<file path="src/rtl/fetch_unit.sv">
// Instruction-fetch stage: owns the program counter, drives the instruction
// port of the unified memory and streams one instruction per cycle to decode.
// A single fetch is kept in flight to cover the memory's registered read.
module fetch_unit #(
    parameter logic [11:0] RESET_PC = 12'd1,
    parameter logic [11:0] PC_MAX   = 12'd1023
) (
    input  logic        clk,
    input  logic        rst,
    input  logic        I_stall,
    input  logic        I_redirect,
    input  logic [11:0] I_target,
    input  logic [31:0] I_mem_instr,
    output logic [11:0] O_mem_addr,
    output logic        O_fetch_en,
    output logic [31:0] O_instr,
    output logic [11:0] O_pc,
    output logic        O_valid
);

    // Fetch-side state
    logic [11:0] r_fetch_pc;
    logic        r_inflight;
    logic [11:0] r_inflight_pc;

    // Decode-side output registers
    logic [31:0] r_instr;
    logic [11:0] r_pc;
    logic        r_valid;

    // Combinational memory request
    logic [11:0] w_mem_addr;
    logic        w_fetch_en;

    // Sequential successor within the instruction region, wrapping at PC_MAX.
    function automatic logic [11:0] next_pc(input logic [11:0] a);
        next_pc = (a == PC_MAX) ? 12'd0 : a + 12'd1;
    endfunction

    // Memory request: redirect target, held address during a stall, else fetch_pc.
    always_comb begin
        w_mem_addr = r_fetch_pc;
        w_fetch_en = 1'b0;
        if (rst) begin
            w_fetch_en = 1'b0;
        end else if (I_redirect) begin
            w_mem_addr = I_target;
            w_fetch_en = 1'b1;
        end else if (I_stall) begin
            // Re-present the outstanding address so a memory enable raised by
            // the data port reloads the same word instead of a new one.
            w_mem_addr = r_inflight ? r_inflight_pc : r_fetch_pc;
            w_fetch_en = 1'b0;
        end else begin
            w_mem_addr = r_fetch_pc;
            w_fetch_en = 1'b1;
        end
    end

    // PC / in-flight tracking and output capture; redirect beats stall.
    always_ff @(posedge clk or posedge rst) begin
        if (rst) begin
            r_fetch_pc    <= RESET_PC;
            r_inflight    <= 1'b0;
            r_inflight_pc <= 12'd0;
            r_instr       <= 32'd0;
            r_pc          <= 12'd0;
            r_valid       <= 1'b0;
        end else if (I_redirect) begin
            // The outstanding word belongs to the wrong path and is dropped.
            r_fetch_pc    <= next_pc(I_target);
            r_inflight    <= 1'b1;
            r_inflight_pc <= I_target;
            r_valid       <= 1'b0;
        end else if (!I_stall) begin
            r_fetch_pc    <= next_pc(r_fetch_pc);
            r_inflight    <= 1'b1;
            r_inflight_pc <= r_fetch_pc;
            if (r_inflight) begin
                r_instr <= I_mem_instr;
                r_pc    <= r_inflight_pc;
                r_valid <= 1'b1;
            end else begin
                r_valid <= 1'b0;
            end
        end
    end

    assign O_mem_addr = w_mem_addr;
    assign O_fetch_en = w_fetch_en;
    assign O_instr    = r_instr;
    assign O_pc       = r_pc;
    assign O_valid    = r_valid;

endmodule
</file>
<file path="config.mk">
export PLATFORM = asap7
export DESIGN_NAME = fetch_unit
export DESIGN_NICKNAME = d
export VERILOG_FILES = /design/src/rtl/fetch_unit.sv
export SDC_FILE = /design/constraint.sdc
export NUM_CORES = 1
export LEC_CHECK = 0
export ABC_AREA = 1
export ABC_CLOCK_PERIOD_IN_PS = 1180
export BUFFER_PORTS_ARGS = -buffer_cell BUFx4_ASAP7_75t_R
export CAP_MARGIN = 10
export CORE_AREA = 1 1 12.4 12.6
export CORNER = WC
export CTS_CLUSTER_SIZE = 40
export DETAILED_ROUTE_END_ITERATION = 16
export DIE_AREA = 0 0 13.4 13.6
export PLACE_DENSITY = 0.79
export SKIP_LAST_GASP = 1
export SLEW_MARGIN = 20
export SYNTH_ARGS = -nofsm -noshare
export SYNTH_HDL_FRONTEND = slang
export SYNTH_SLANG_ARGS = --single-unit
</file>
<file path="constraint.sdc">
# times in ps, capacitances in fF
create_clock -name clk -period 1180 [get_ports clk]
set_input_delay 295 -clock clk [delete_from_list [all_inputs] [get_ports clk]]
set_output_delay 295 -clock clk [all_outputs]
set_load 0.5 [all_outputs]
</file>
<file path="asap7_excerpts/config.mk">
# From asap7/config.mk (excerpt)
# The design's config.mk overrides what is set with ?=.
export DONT_USE_CELLS          = *x1p*_ASAP7* *xp*_ASAP7*
export DONT_USE_CELLS          += SDF* ICG*
export IO_PLACER_H             ?= M4
export IO_PLACER_V             ?= M5
export PLACE_DENSITY ?= 0.60
export MIN_ROUTING_LAYER       ?= M2
export MIN_CLK_ROUTING_LAYER   ?= M4
export MAX_ROUTING_LAYER       ?= M7
</file>
<file path="asap7_excerpts/tech.lef">
# From asap7/lef/asap7_tech_1x_201209.lef (excerpt)
LAYER M2
  TYPE ROUTING ;
  DIRECTION HORIZONTAL ;
  WIDTH 0.018 ;
  PITCH 0.045 0.036 ;
END M2
LAYER M3
  TYPE ROUTING ;
  DIRECTION VERTICAL ;
  PITCH 0.036 ;
  WIDTH 0.018 ;
END M3
LAYER M4
  TYPE ROUTING ;
  DIRECTION HORIZONTAL ;
  PITCH 0.048 ;
  WIDTH 0.024 ;
END M4
LAYER M5
  TYPE ROUTING ;
  DIRECTION VERTICAL ;
  PITCH 0.048 ;
  WIDTH 0.024 ;
END M5
LAYER M6
  TYPE ROUTING ;
  DIRECTION HORIZONTAL ;
  PITCH 0.064 ;
  WIDTH 0.032 ;
END M6
LAYER M7
  TYPE ROUTING ;
  DIRECTION VERTICAL ;
  PITCH 0.064 ;
  WIDTH 0.032 ;
  TYPE ROUTING ;
  DIRECTION VERTICAL ;
END M7
# From asap7/lef/asap7sc7p5t_28_R_1x_220121a.lef (excerpt)
SITE asap7sc7p5t
  CLASS CORE ;
  SIZE 0.054 BY 0.270 ;
END asap7sc7p5t
</file>
<file path="asap7_excerpts/setRC.tcl">
# From asap7/setRC.tcl (excerpt)
# kohm/um and fF/um, for estimates until the routed wires are extracted.
set_layer_rc -layer M2 -resistance 4.62311E-02 -capacitance 1.84542E-01
set_layer_rc -layer M3 -resistance 3.63251E-02 -capacitance 1.53955E-01
set_layer_rc -layer M4 -resistance 2.03083E-02 -capacitance 1.89434E-01
set_layer_rc -layer M5 -resistance 1.93005E-02 -capacitance 1.71593E-01
set_layer_rc -layer M6 -resistance 1.18619E-02 -capacitance 1.76146E-01
set_layer_rc -layer M7 -resistance 1.25311E-02 -capacitance 1.47030E-01
set_wire_rc -signal -resistance 3.23151E-02 -capacitance 1.73323E-01
set_wire_rc -clock -resistance 5.13971E-02 -capacitance 1.44549E-01
</file>
<file path="asap7_excerpts/cells.lib">
/* Parts of the Liberty data used for synthesis and timing (excerpt, values as in the source).
   Cells: for some kinds of gate, the type with the most instances after synthesis of the first run.
   Some cells of the worst setup path after layout of the first run are included. Delay tables are
   given for some arcs of that path, cut to the rows and columns near its slews and loads. Where
   several tables fit an arc's edges, the slowest sets its delay; tables that set no delay on this
   path are left out. The other tables are samples, cut to their first index points. Units and
   nominal conditions, the same in each file, are given once. Other cells, attributes and tables are
   omitted. */
/* asap7/lib/NLDM/asap7sc7p5t_AO_RVT_SS_nldm_211120.lib.gz */
library (asap7sc7p5t_AO_RVT_SS_nldm_211120) {
  delay_model : table_lookup;
  capacitive_load_unit (1,ff);
  leakage_power_unit : "1pW";
  time_unit : "1ps";
  voltage_unit : "1V";
  nom_temperature : 100;
  nom_voltage : 0.63;
  operating_conditions (PVT_0P63V_100C) {
    process : 1;
    temperature : 100;
    voltage : 0.63;
  }
  lu_table_template (delay_template_7x7_x1) {
    variable_1 : input_net_transition;
    variable_2 : total_output_net_capacitance;
  }
  power_lut_template (power_template_7x7_x1) {
    variable_1 : input_transition_time;
    variable_2 : total_output_net_capacitance;
  }
  cell (AO21x1_ASAP7_75t_R) {
    area : 0.08748;
    leakage_power () {
      value : 1595.57;
    }
    pin (Y) {
      direction : output;
      function : "(A1 * A2) + (B)";
      max_capacitance : 46.08;
      timing () {
        related_pin : "A2";
        timing_sense : positive_unate;
        timing_type : combinational;
        cell_rise (delay_template_7x7_x1) {
          index_1 ("80, 160, 320");
          index_2 ("2.88, 5.76");
          values ( \
            "57.4692, 76.366", \
            "68.5221, 87.3676", \
            "83.787, 102.76" \
          );
        }
      }
      internal_power () {
        related_pin : "B";
        when : "(!A1 * !A2)";
        rise_power (power_template_7x7_x1) {
          index_1 ("5, 10, 20");
          index_2 ("0.72, 1.44");
          values ( \
            "0.0825674, 0.085276", \
            "0.0801757, 0.0829891", \
            "0.0757783, 0.0782676" \
          );
        }
      }
    }
    pin (A1) {
      direction : input;
      capacitance : 0.514506;
      rise_capacitance : 0.514506;
      fall_capacitance : 0.50706;
    }
    pin (A2) {
      direction : input;
      capacitance : 0.528252;
      rise_capacitance : 0.528014;
      fall_capacitance : 0.528252;
    }
    pin (B) {
      direction : input;
      capacitance : 0.529141;
      rise_capacitance : 0.525341;
      fall_capacitance : 0.529141;
    }
  }
}
/* asap7/lib/NLDM/asap7sc7p5t_INVBUF_RVT_SS_nldm_220122.lib.gz */
library (asap7sc7p5t_INVBUF_RVT_SS_nldm_211120) {
  lu_table_template (delay_template_7x7_x1) {
    variable_1 : input_net_transition;
    variable_2 : total_output_net_capacitance;
  }
  cell (BUFx4_ASAP7_75t_R) {
    area : 0.10206;
    pin (Y) {
      direction : output;
      function : "A";
      max_capacitance : 184.32;
      timing () {
        related_pin : "A";
        timing_sense : positive_unate;
        timing_type : combinational;
        cell_rise (delay_template_7x7_x1) {
          index_1 ("20, 40, 80, 160");
          index_2 ("2.88, 5.76");
          values ( \
            "38.878, 44.8562", \
            "46.5593, 52.5005", \
            "59.8078, 65.8752", \
            "78.3359, 84.8688" \
          );
        }
        cell_fall (delay_template_7x7_x1) {
          index_1 ("5, 10, 20");
          index_2 ("5.76, 11.52, 23.04, 46.08");
          values ( \
            "45.3062, 54.242, 69.6961, 98.4042", \
            "46.899, 55.8737, 71.2988, 99.9874", \
            "50.4083, 59.4001, 74.8202, 103.532" \
          );
        }
      }
    }
    pin (A) {
      direction : input;
      capacitance : 0.511385;
      rise_capacitance : 0.511385;
      fall_capacitance : 0.510635;
    }
  }
  cell (INVx1_ASAP7_75t_R) {
    area : 0.04374;
    leakage_power () {
      value : 707.158;
    }
    pin (Y) {
      direction : output;
      function : "!A";
      max_capacitance : 46.08;
      timing () {
        related_pin : "A";
        timing_sense : negative_unate;
        timing_type : combinational;
        cell_rise (delay_template_7x7_x1) {
          index_1 ("40, 80");
          index_2 ("2.88, 5.76, 11.52");
          values ( \
            "36.9058, 55.3468, 92.0173", \
            "49.924, 70.5385, 107.323" \
          );
        }
      }
    }
    pin (A) {
      direction : input;
      capacitance : 0.578766;
      rise_capacitance : 0.578766;
      fall_capacitance : 0.578112;
    }
  }
  cell (INVx2_ASAP7_75t_R) {
    area : 0.05832;
    pin (Y) {
      direction : output;
      function : "!A";
      max_capacitance : 92.16;
      timing () {
        related_pin : "A";
        timing_sense : negative_unate;
        timing_type : combinational;
        cell_fall (delay_template_7x7_x1) {
          index_1 ("40, 80, 160");
          index_2 ("5.76, 11.52");
          values ( \
            "31.5101, 45.5291", \
            "43.3065, 60.842", \
            "59.2652, 84.1483" \
          );
        }
      }
    }
    pin (A) {
      direction : input;
      capacitance : 1.10936;
      rise_capacitance : 1.10936;
      fall_capacitance : 1.10765;
    }
  }
}
/* asap7/lib/NLDM/asap7sc7p5t_OA_RVT_SS_nldm_211120.lib.gz */
library (asap7sc7p5t_OA_RVT_SS_nldm_211120) {
  lu_table_template (delay_template_7x7_x1) {
    variable_1 : input_net_transition;
    variable_2 : total_output_net_capacitance;
  }
  cell (OAI22x1_ASAP7_75t_R) {
    area : 0.1458;
    pin (Y) {
      direction : output;
      function : "(!A1 * !A2) + (!B1 * !B2)";
      max_capacitance : 46.08;
      timing () {
        related_pin : "A2";
        timing_sense : negative_unate;
        timing_type : combinational;
        when : "(!A1 * B1 * !B2)";
        cell_rise (delay_template_7x7_x1) {
          index_1 ("40, 80, 160");
          index_2 ("0.72, 1.44, 2.88");
          values ( \
            "24.9835, 30.7957, 40.4814", \
            "31.8935, 39.5058, 51.9166", \
            "41.1291, 50.7767, 67.3139" \
          );
        }
      }
    }
    pin (A1) {
      direction : input;
      capacitance : 0.986373;
      rise_capacitance : 0.978498;
      fall_capacitance : 0.986373;
    }
    pin (A2) {
      direction : input;
      capacitance : 1.12479;
      rise_capacitance : 1.12479;
      fall_capacitance : 1.12278;
    }
    pin (B1) {
      direction : input;
      capacitance : 0.900174;
      rise_capacitance : 0.900174;
      fall_capacitance : 0.897666;
    }
    pin (B2) {
      direction : input;
      capacitance : 1.03847;
      rise_capacitance : 1.03847;
      fall_capacitance : 1.02743;
    }
  }
}
/* asap7/lib/NLDM/asap7sc7p5t_SEQ_RVT_SS_nldm_220123.lib */
library (asap7sc7p5t_SEQ_RVT_SS_nldm_220123) {
  power_lut_template (passive_power_template_7x1) {
    variable_1 : input_transition_time;
  }
  cell (DFFASRHQNx1_ASAP7_75t_R) {
    area : 0.37908;
    leakage_power () {
      value : 4004.39;
    }
    pin (QN) {
      direction : output;
      function : "IQN";
      max_capacitance : 46.08;
    }
    pin (CLK) {
      direction : input;
      capacitance : 0.433982;
      rise_capacitance : 0.433982;
      fall_capacitance : 0.433396;
      internal_power () {
        when : "(!D * !RESETN * !SETN * !QN)";
        rise_power (passive_power_template_7x1) {
          index_1 ("5, 10");
          values ( \
            "0.212268, 0.210696" \
          );
        }
      }
    }
    pin (D) {
      direction : input;
      capacitance : 0.527811;
      rise_capacitance : 0.527811;
      fall_capacitance : 0.521693;
    }
    pin (RESETN) {
      direction : input;
      capacitance : 0.704025;
      rise_capacitance : 0.704025;
      fall_capacitance : 0.701066;
    }
    pin (SETN) {
      direction : input;
      capacitance : 1.02641;
      rise_capacitance : 1.02641;
      fall_capacitance : 1.0259;
    }
    ff (IQN,IQNN) {
      clear : "!SETN";
      clocked_on : "CLK";
      next_state : "!D";
      preset : "!RESETN";
    }
  }
}
/* asap7/lib/NLDM/asap7sc7p5t_SIMPLE_RVT_SS_nldm_211120.lib.gz */
library (asap7sc7p5t_SIMPLE_RVT_SS_nldm_211120) {
  cell (AND3x1_ASAP7_75t_R) {
    area : 0.08748;
    leakage_power () {
      value : 1507.8;
    }
    pin (Y) {
      direction : output;
      function : "(A * B * C)";
      max_capacitance : 46.08;
    }
    pin (A) {
      direction : input;
      capacitance : 0.548668;
      rise_capacitance : 0.547046;
      fall_capacitance : 0.548668;
    }
    pin (B) {
      direction : input;
      capacitance : 0.511133;
      rise_capacitance : 0.511133;
      fall_capacitance : 0.501984;
    }
    pin (C) {
      direction : input;
      capacitance : 0.510343;
      rise_capacitance : 0.510343;
      fall_capacitance : 0.499426;
    }
  }
}
</file>
Word level (Yosys, flattened, before mapping):

Cells that the tools add are included.
Widths: inputs -> output; s select.

* register bits after elaboration: 70
* latch bits: 0
* memory bits (writable): 0
* ROM bits: 0
* input port bits: 48
* output and inout bits: 58
* word-level logic and storage cells: 32
* memories kept: 0

* $add $sub $neg: 2
* multiply operators: 0
* divide/modulo/power cells: 0
* magnitude comparators: 0
* equality and inequality tests: 3
* shift-type cells: 0
* muxes and demuxes: 18
* bitwise gates (word level): 2
* reduce and logical (&&, ||, !) cells: 1

Operators by type and width (number)
* $mux 12: 10
* $add 12x1->12 const B: 2
* $eq 12x10->1 const B: 2
* $mux 1: 8
* $reduce_and 3->1: 1
* $ne 2x1->1 const B: 1
* $not 1->1: 2

Logic depth before layout (Yosys ltp):

Gate-level depths: netlist of the first run.

* depth after elaboration: 4
* gate-level depth with buffers: 7
* mapped depth without buffers: 7

Worst setup path after synthesis of the first run:

OpenSTA, ideal clock, no wires.

* path kind: in2out
* start: in rst
* end: out O_mem_addr[10]
* arrival time: 851.7 ps
* data required time: 885.0 ps
* setup slack: 33.3 ps
* stages: 4
* buffers on the path: 2
* cells stage by stage: BUFx2 INVx1 AO32x1 BUFx2

* cells in the longest elaborated chain, start to end: 1

RTL lines
* start: declaration: RTL line 9 `input logic rst,`
* $mux 12: RTL line 44 `if (rst) begin`
* end: declaration: RTL line 14 `output logic [11:0] O_mem_addr,`

No other way between the ends.

Final worst setup path of the first run:

* start: in I_redirect
* end: out O_mem_addr[11]

* cells in the longest elaborated chain, start to end: 2

RTL lines
* start: declaration: RTL line 11 `input logic I_redirect,`
* $mux 12: RTL line 46 `end else if (I_redirect) begin`
* $mux 12: RTL line 44

No other way between the ends.

Use of the excerpt's cells after synthesis of the first run:

Cells by type
* INVx1: number 85, area 3.718 µm²
* AO21x1: number 71, area 6.211 µm²
* DFFASRHQNx1: number 70, area 26.536 µm²
* AND3x1: number 51, area 4.461 µm²
* OAI22x1: number 6, area 0.875 µm²
* INVx2: number 2, area 0.117 µm²
* other types (25): number 142, area 14.828 µm²
* total: number 427, area 56.745 µm²

Worst setup path after layout of the first run, arc by arc:

With extracted wires. A load is pins plus wire; the timer also models wire resistance, so a delay can differ from the table's value at that load.

* path kind: in2out
* arrival at the input port: 295.0 ps

Arc by arc
* BUFx4: pins A->Y, edges fall->fall, input wire delay 0.0 ps, slew at the input 0.1 ps, fanout 32, load capacitance 22.71 fF, cell delay 64.7 ps, arrival at the output 359.7 ps
* INVx1: pins A->Y, edges fall->rise, input wire delay 6.5 ps, slew at the input 77.0 ps, fanout 13, load capacitance 10.21 fF, cell delay 97.3 ps, arrival at the output 463.5 ps
* AO21x1: pins A2->Y, edges rise->rise, input wire delay 1.5 ps, slew at the input 160.3 ps, fanout 7, load capacitance 5.04 fF, cell delay 82.3 ps, arrival at the output 547.3 ps
* INVx2: pins A->Y, edges rise->fall, input wire delay 1.1 ps, slew at the input 82.3 ps, fanout 6, load capacitance 7.90 fF, cell delay 49.7 ps, arrival at the output 598.1 ps
* OAI22x1: pins A2->Y, edges fall->rise, input wire delay 0.4 ps, slew at the input 59.9 ps, fanout 1, load capacitance 1.35 fF, cell delay 34.2 ps, arrival at the output 632.7 ps
* BUFx4: pins A->Y, edges rise->rise, input wire delay 0.3 ps, slew at the input 44.9 ps, fanout 1, load capacitance 0.60 fF, cell delay 43.5 ps, arrival at the output 676.5 ps

* arrival time: 676.5 ps
* data required time: 885.0 ps
* setup slack: 208.5 ps

==> results of run 1 <==
worst reg2reg max path: cells and delay by family, from the launching register on:
family                 cells  stage delay (ps)
AND/OR/NAND/NOR            1               77
flip-flops                 1              102
AO/OA/AOI/OAI              1               39
buffers and inverters      5              280
through the flow:
stage | instance area (sq um) | utilization [%]
after floorplan | 59.8 | -
after global placement | 71.1 | 55.3
after detailed placement | 71.1 | 55.3
after CTS | 72.9 | 56.7
after global routing | 73.2 | 56.9
final | 73.2 | 56.9
placed cells by master, fill, tap and decap left out, types with 2 or more instances in the layout:
master and instances:
OR3x1 3, BUFx10 3, AO221x1 5, INVx2 3
AOI22x1 2, OAI21x1 10, NAND2x1 11, OA21x2 10
AO22x1 3, NOR2x1 17, TIEHIx1 70, INVx1 83
INVx4 2, AO32x1 6, DFFASRHQNx1 70, AOI21x1 11
BUFx2 4, AND2x2 16, AND3x1 51, NAND3x1 5
BUFx4 114, INVx3 4, OAI22x1 6, AO21x1 71
NOR3x1 4, NOR2x2 3
logic make-up (layout without fill, tap and decap cells):
family	count (synthesis)	in the layout	share of synthesized area (%)
AO/OA/AOI/OAI	126	126	22.8
XOR/XNOR	1	1	0.283
buffers and inverters	116	215	10.7
flip-flops	70	70	46.8
other	1	70	0.0771
AND/OR/NAND/NOR	113	113	19.4
final timing paths:
path / start / slack (ps) / endpoint
setup / recovery: I_redirect / 208 / O_mem_addr[11]
hold / removal: r_inflight / 88 / r_inflight
setup reg to reg: r_inflight / 652 / O_instr[17]
hold reg to reg: r_inflight / 88 / r_inflight
max in group asynchronous: rst / 698 / O_instr[8]
min in group asynchronous: rst / 282 / r_fetch_pc[4]
state kept, by name, indices dropped and copies added (netlist names):
signal and cells:
r_fetch_pc 12, O_valid 1, r_inflight_pc 12, r_inflight 1
O_instr 32, O_pc 12
routing by layer:
layer | global-route usage (%) | vias up | share of wire (%)
M1 | - | 1649 | -
M2 | 20.5 | 2351 | 39
M3 | 16.0 | 319 | 47
M4 | 2.40 | 55 | 10
M5 | 2.36 | 0 | 3.4
M6 | 0 | 0 | 0
M7 | 0 | - | 0
power groups by stage:
stage | combinational, W | clock [W] | sequential [W]
floorplan | 0.0000252 | 0 | 0.0000575
global placement | 0.0000415 | 0 | 0.0000578
detailed placement | 0.0000419 | 0 | 0.0000579
CTS | 0.0000421 | 0.0000381 | 0.0000567
global route | 0.0000445 | 0.0000402 | 0.0000571
finish | 0.0000421 | 0.0000376 | 0.0000567
cells in the mapped netlist (all sizes together):
| cell type | count | area (sq um) |
|---|---|---|
| AND3 | 51 | 4.46 |
| NOR3 | 4 | 0.642 |
| DFFASRHQN | 70 | 26.5 |
| NAND3 | 6 | 1.09 |
| AO221 | 5 | 0.729 |
| XOR2 | 1 | 0.160 |
| AOI21 | 11 | 1.28 |
| AND2 | 16 | 1.40 |
| INV | 89 | 3.99 |
| OAI21 | 10 | 1.17 |
| OR3 | 3 | 0.262 |
| NOR2 | 20 | 1.92 |
| AO32 | 6 | 0.700 |
| TIEHI | 1 | 0.0437 |
| AO21 | 71 | 6.21 |
| AOI22 | 2 | 0.292 |
| OA211 | 1 | 0.117 |
| AND4 | 1 | 0.102 |
| AOI211 | 1 | 0.175 |
| NAND2 | 12 | 1.11 |
| AO22 | 3 | 0.394 |
| OA21 | 10 | 1.02 |
| OAI22 | 6 | 0.875 |
| BUF | 27 | 2.06 |
cell type report:
cell class	instances	area [sq um]	area share [%]
tie cells	70	3.06	4.18
repair buffers	110	11.3	15.4
clock buffers	12	1.40	1.91
multi-input cells	240	24.1	32.9
well taps	84	2.45	3.35
clock inverters	4	0.335	0.458
inverters	89	4.04	5.52
flip-flops and latches	70	26.5	36.2
==> metrics, run 1 <==
outcome=finished, final reports clean; antenna-violating nets left=0; DRC violations left=0; clk sinks=70; Avg WL per Cell=1.78 um; warnings from Yosys=1; Worst-Skew Late Latency=91 ps; M4 wire len=126 um; total CTS buffers=9; non-filler cells, final=679; First DRT Iteration DRCs=100; Design Power=0.000136 W; Crit-path slowest cell=INVx1; # hold bufs at CTS=0; worst slew pin tran=225 ps; Tcrit/Tclk final=around 82%; core area=129 sq um; critical path data required time=885 ps; combinational power share=30.9%; Hold WS=88.3 ps; CTS tree=done; Mapped Area=between 50 and 60 sq um; nets@finish=638; DP Cell Count=661; GRT Total Usage=under 10%; share of cells above drive strength 1=27.7%; RSZ-0062 raised after global routing=false; largest net degree at the start of global routing=50; Slew Viols, Final=0; # fillers=approximately 660; Critical Path AT=677 ps; PortBufs=roughly 110; Finish-stage setup viols=0; P_leak=695 nW; Vias/cell=around 6.4; root buf cell=BUFx4; WP depth=6; Top delay family on crit path=buffers and inverters; Switch Pwr=about 0.000042 W; Fmax=1030 MHz; max-cap violations=0; Avg Cell Area, Syn=0.133 sq um; Hold Path Stages=1; DR pass1 iterations=3; vias in the first global route=3,989; VDD IR max=0.715 mV; post-route minimum period=972 ps; Worst Reg-to-Reg Cells=7; GR Overflow Total=0; Initial Util=44.1%; Slew Limit Headroom=approximately 30%; cell mode on critical path=BUFx4; via count=4,374; overall die width=13.4 um; Setup TNS=0 ps; Core Rows=42; Yosys cell types=31; Max clock buf depth=2; critical path class=in2out; post-CTS resize count=0; worst-path maximum fanout=32; min-delay worst type=reg2reg; Final GP Congestion=0.537; max incr delay on CP=~97 ps; clock skew=6.46 ps; Die H=13.6 um; sequential share of power=41.6%; switch share=just over 30%; final hold vios=0; pwr dens=1860 nW/um^2; IO Count=106; dpl hpwl=939 um; pre-CTS setup slack=211 ps; crit end category=output pin; Syn Inst Count=427; post-route worst setup slack=208 ps; Ant. Diodes=0; WL M3=573 um; CP startpoint kind=input port; clock share of power=around 28%; wl on M2=469 um; drt total wl=1210 um; clk slew on worst S/H paths=roughly 34 ps; worst path buffer plus inverter count=4; first-pass GRT wire length=between 1500 and 2000 um; Pint=between 0.00009 and 0.0001 W; area grow syn2layout=29.0%; # H-tree levels=3; crit path cell chain=BUFx4 > INVx1 > AO21x1 > INVx2 > OAI22x1 > BUFx4; post-synthesis sequential area ratio=46.8%; Post-CTS Setup Repair Bufs=0; flops & latches, synth=70; DIE AREA=182 sq um
Power figures use the tool's default switching activity.
==> run 2, diff against run 1 <==
Settings changed: ABC_CLOCK_PERIOD_IN_PS 1180 to 890, PLACE_DENSITY 0.79 to 0.81.
Clock period 1180 ps to 890 ps, I/O delays scaled along.
==> metrics, run 2 (same netlist as run 1, synthesis figures left out) <==
outcome=finished, final reports clean (unchanged); Post-CTS Setup Repair Bufs=0 (unchanged); IO Count=106 (unchanged); Fmax=1290 MHz; overall die width=13.4 um (unchanged); max incr delay on CP=77 ps (was 97 ps); nets@finish=639 (was 638); root buf cell=BUFx4 (unchanged); Ant. Diodes=0 (unchanged); WL M3=616 um (was 573 um); clk sinks=70 (unchanged); GRT Total Usage=8.97% (was 8.41%); # H-tree levels=3 (unchanged); # fillers=688 (was 663); largest net degree at the start of global routing=56 (was 50); cell mode on critical path=BUFx4 (unchanged); PortBufs=105 (unchanged); antenna-violating nets left=0 (unchanged); Slew Limit Headroom=35.1% (was 29.8%); first-pass GRT wire length=2050 um (was 1970 um); wl on M2=478 um (was 469 um); dpl hpwl=965 um (was 939 um); Crit-path slowest cell=NOR2x2 (was INVx1); worst-path maximum fanout=32 (unchanged); M4 wire len=151 um (was 126 um); drt total wl=1290 um (was 1210 um); number of flip-flops in the largest register=32 (unchanged); Worst-Skew Late Latency=91 ps (about the same); Slew Viols, Final=0 (unchanged); Critical Path AT=554 ps (was 677 ps); core area=129 sq um (unchanged); post-CTS resize count=0 (unchanged); post-route minimum period=777 ps; critical path class=in2out (unchanged); Max clock buf depth=2 (unchanged); Crit. Startpoint=I_redirect (unchanged); via count=4,432 (was 4,374); crit path cell chain=BUFx4 > NOR2x2 > NAND2x1 > OA21x2 > OAI22x1 > BUFx4 (was BUFx4 > INVx1 > AO21x1 > INVx2 > OAI22x1 > BUFx4); commonest cells after routing, fill and taps aside=BUFx4 (114), INVx1 (83), AO21x1 (71) (unchanged); pwr dens=2460 nW/um^2 (was 1860 nW/um^2); min-delay worst type=reg2reg (unchanged); Finish-stage setup viols=0 (unchanged); vias in the first global route=4,082 (was 3,989); DIE AREA=182 sq um (unchanged); Finished Core Util=57.0% (was 56.9%); Final GP Congestion=0.538 (was 0.537); total CTS buffers=9 (unchanged); DRC violations left=0 (unchanged); P_leak=697 nW (was 695 nW); Avg WL per Cell=1.89 um (was 1.78 um); Vias/cell=6.52 (was 6.44); RR Startpoint=r_inflight (unchanged); Tcrit/Tclk final=87.3%; HP Start=r_inflight (unchanged); crit end category=output pin (unchanged); Core Rows=42 (unchanged); # hold bufs at CTS=0 (unchanged); share of cells above drive strength 1=27.9% (was 27.7%); critical path data required time=668 ps (was 885 ps); CTS tree=done (unchanged); worst slew pin tran=208 ps (was 225 ps); DR pass1 iterations=4 (was 3); Initial Util=44.1% (unchanged); VDD IR max=0.876 mV (was 0.715 mV); GR Overflow Total=0 (unchanged); clock skew=6.61 ps (was 6.46 ps); final hold vios=0 (unchanged); most common cell after layout, fill and taps aside=BUFx4 (unchanged); max-cap violations=0 (unchanged); CP startpoint kind=input port (unchanged); Setup TNS=0 ps (unchanged); First DRT Iteration DRCs=161 (was 100); RSZ-0062 raised after global routing=false (unchanged); clk slew on worst S/H paths=32 ps (was 34 ps); area grow syn2layout=29.2% (was 29.0%); Die H=13.6 um (unchanged)
-- run 2: changes by cell type in the layout (fill, tap and decap cells not counted) --
cell    delta
INVx3      -1
BUFx10     -2
BUFx2      +1
BUFx12     +1
INVx4      -1
BUFx8      +1
BUFx3      +2
-- run 2: final timing paths --
kind | endpoint | slack, ps | depth (start not counted)
setup reg to reg | O_instr[11] | 463 | 4
setup / recovery | O_mem_addr[3] | 113 | 6
hold reg to reg | r_inflight | 90 | 1
max in group asynchronous | r_fetch_pc[0] | 466 | 3
min in group asynchronous | r_inflight_pc[1] | 188 | 2
hold / removal | r_inflight | 90 | 1
-- run 2: stage by stage --
stage / instances / hold WS [ps] / area [sq um] / setup slack, ps / power (W)
final: 680 / 90.1 / 73.3 / 113 / 0.000180
after CTS: 678 / 88.2 / 72.9 / 119 / 0.000181
after global placement: 662 / 86.4 / 71.2 / 124 / 0.000132
after detailed placement: 662 / 86.7 / 71.2 / 120 / 0.000132
after global routing: 680 / 94.1 / 73.3 / 106 / 0.000187
after floorplan: 496 / 78.2 / 59.8 / 95.6 / 0.000109
-- run 2: layer usage --
layer	global-route usage (%)	vias up	part of all wire, %
M1	-	1651	-
M2	20.6	2392	37
M3	17.7	337	48
M4	3.01	52	12
M5	2.64	0	3.0
M6	0	0	0
M7	0	-	0
-- run 2: cell type report --
class                      count  area [sq um]  area share (%)
timing repair buffer         111          11.4            15.6
clock inverter                 2         0.175           0.239
inverter                      89          4.04            5.51
tie                           70          3.06            4.18
sequential                    70          26.5            36.2
clock buffer                  14          1.52            2.07
tap                           84          2.45            3.34
multi-input combinational    240          24.1            32.9
-- run 2: where the power goes --
part | leakage, nW | switching (W) | internal [W]
Clock | 28.1 | 0.0000243 | 0.0000243
Combinational | 504 | 0.0000255 | 0.0000302
Sequential | 164 | 0.00000513 | 0.0000700
-- run 2: critical path, delay by kind of cell --
family,cells,cell delay [ps]
buffers and inverters,2,112
AO/OA/AOI/OAI,2,69
AND/OR/NAND/NOR,2,145
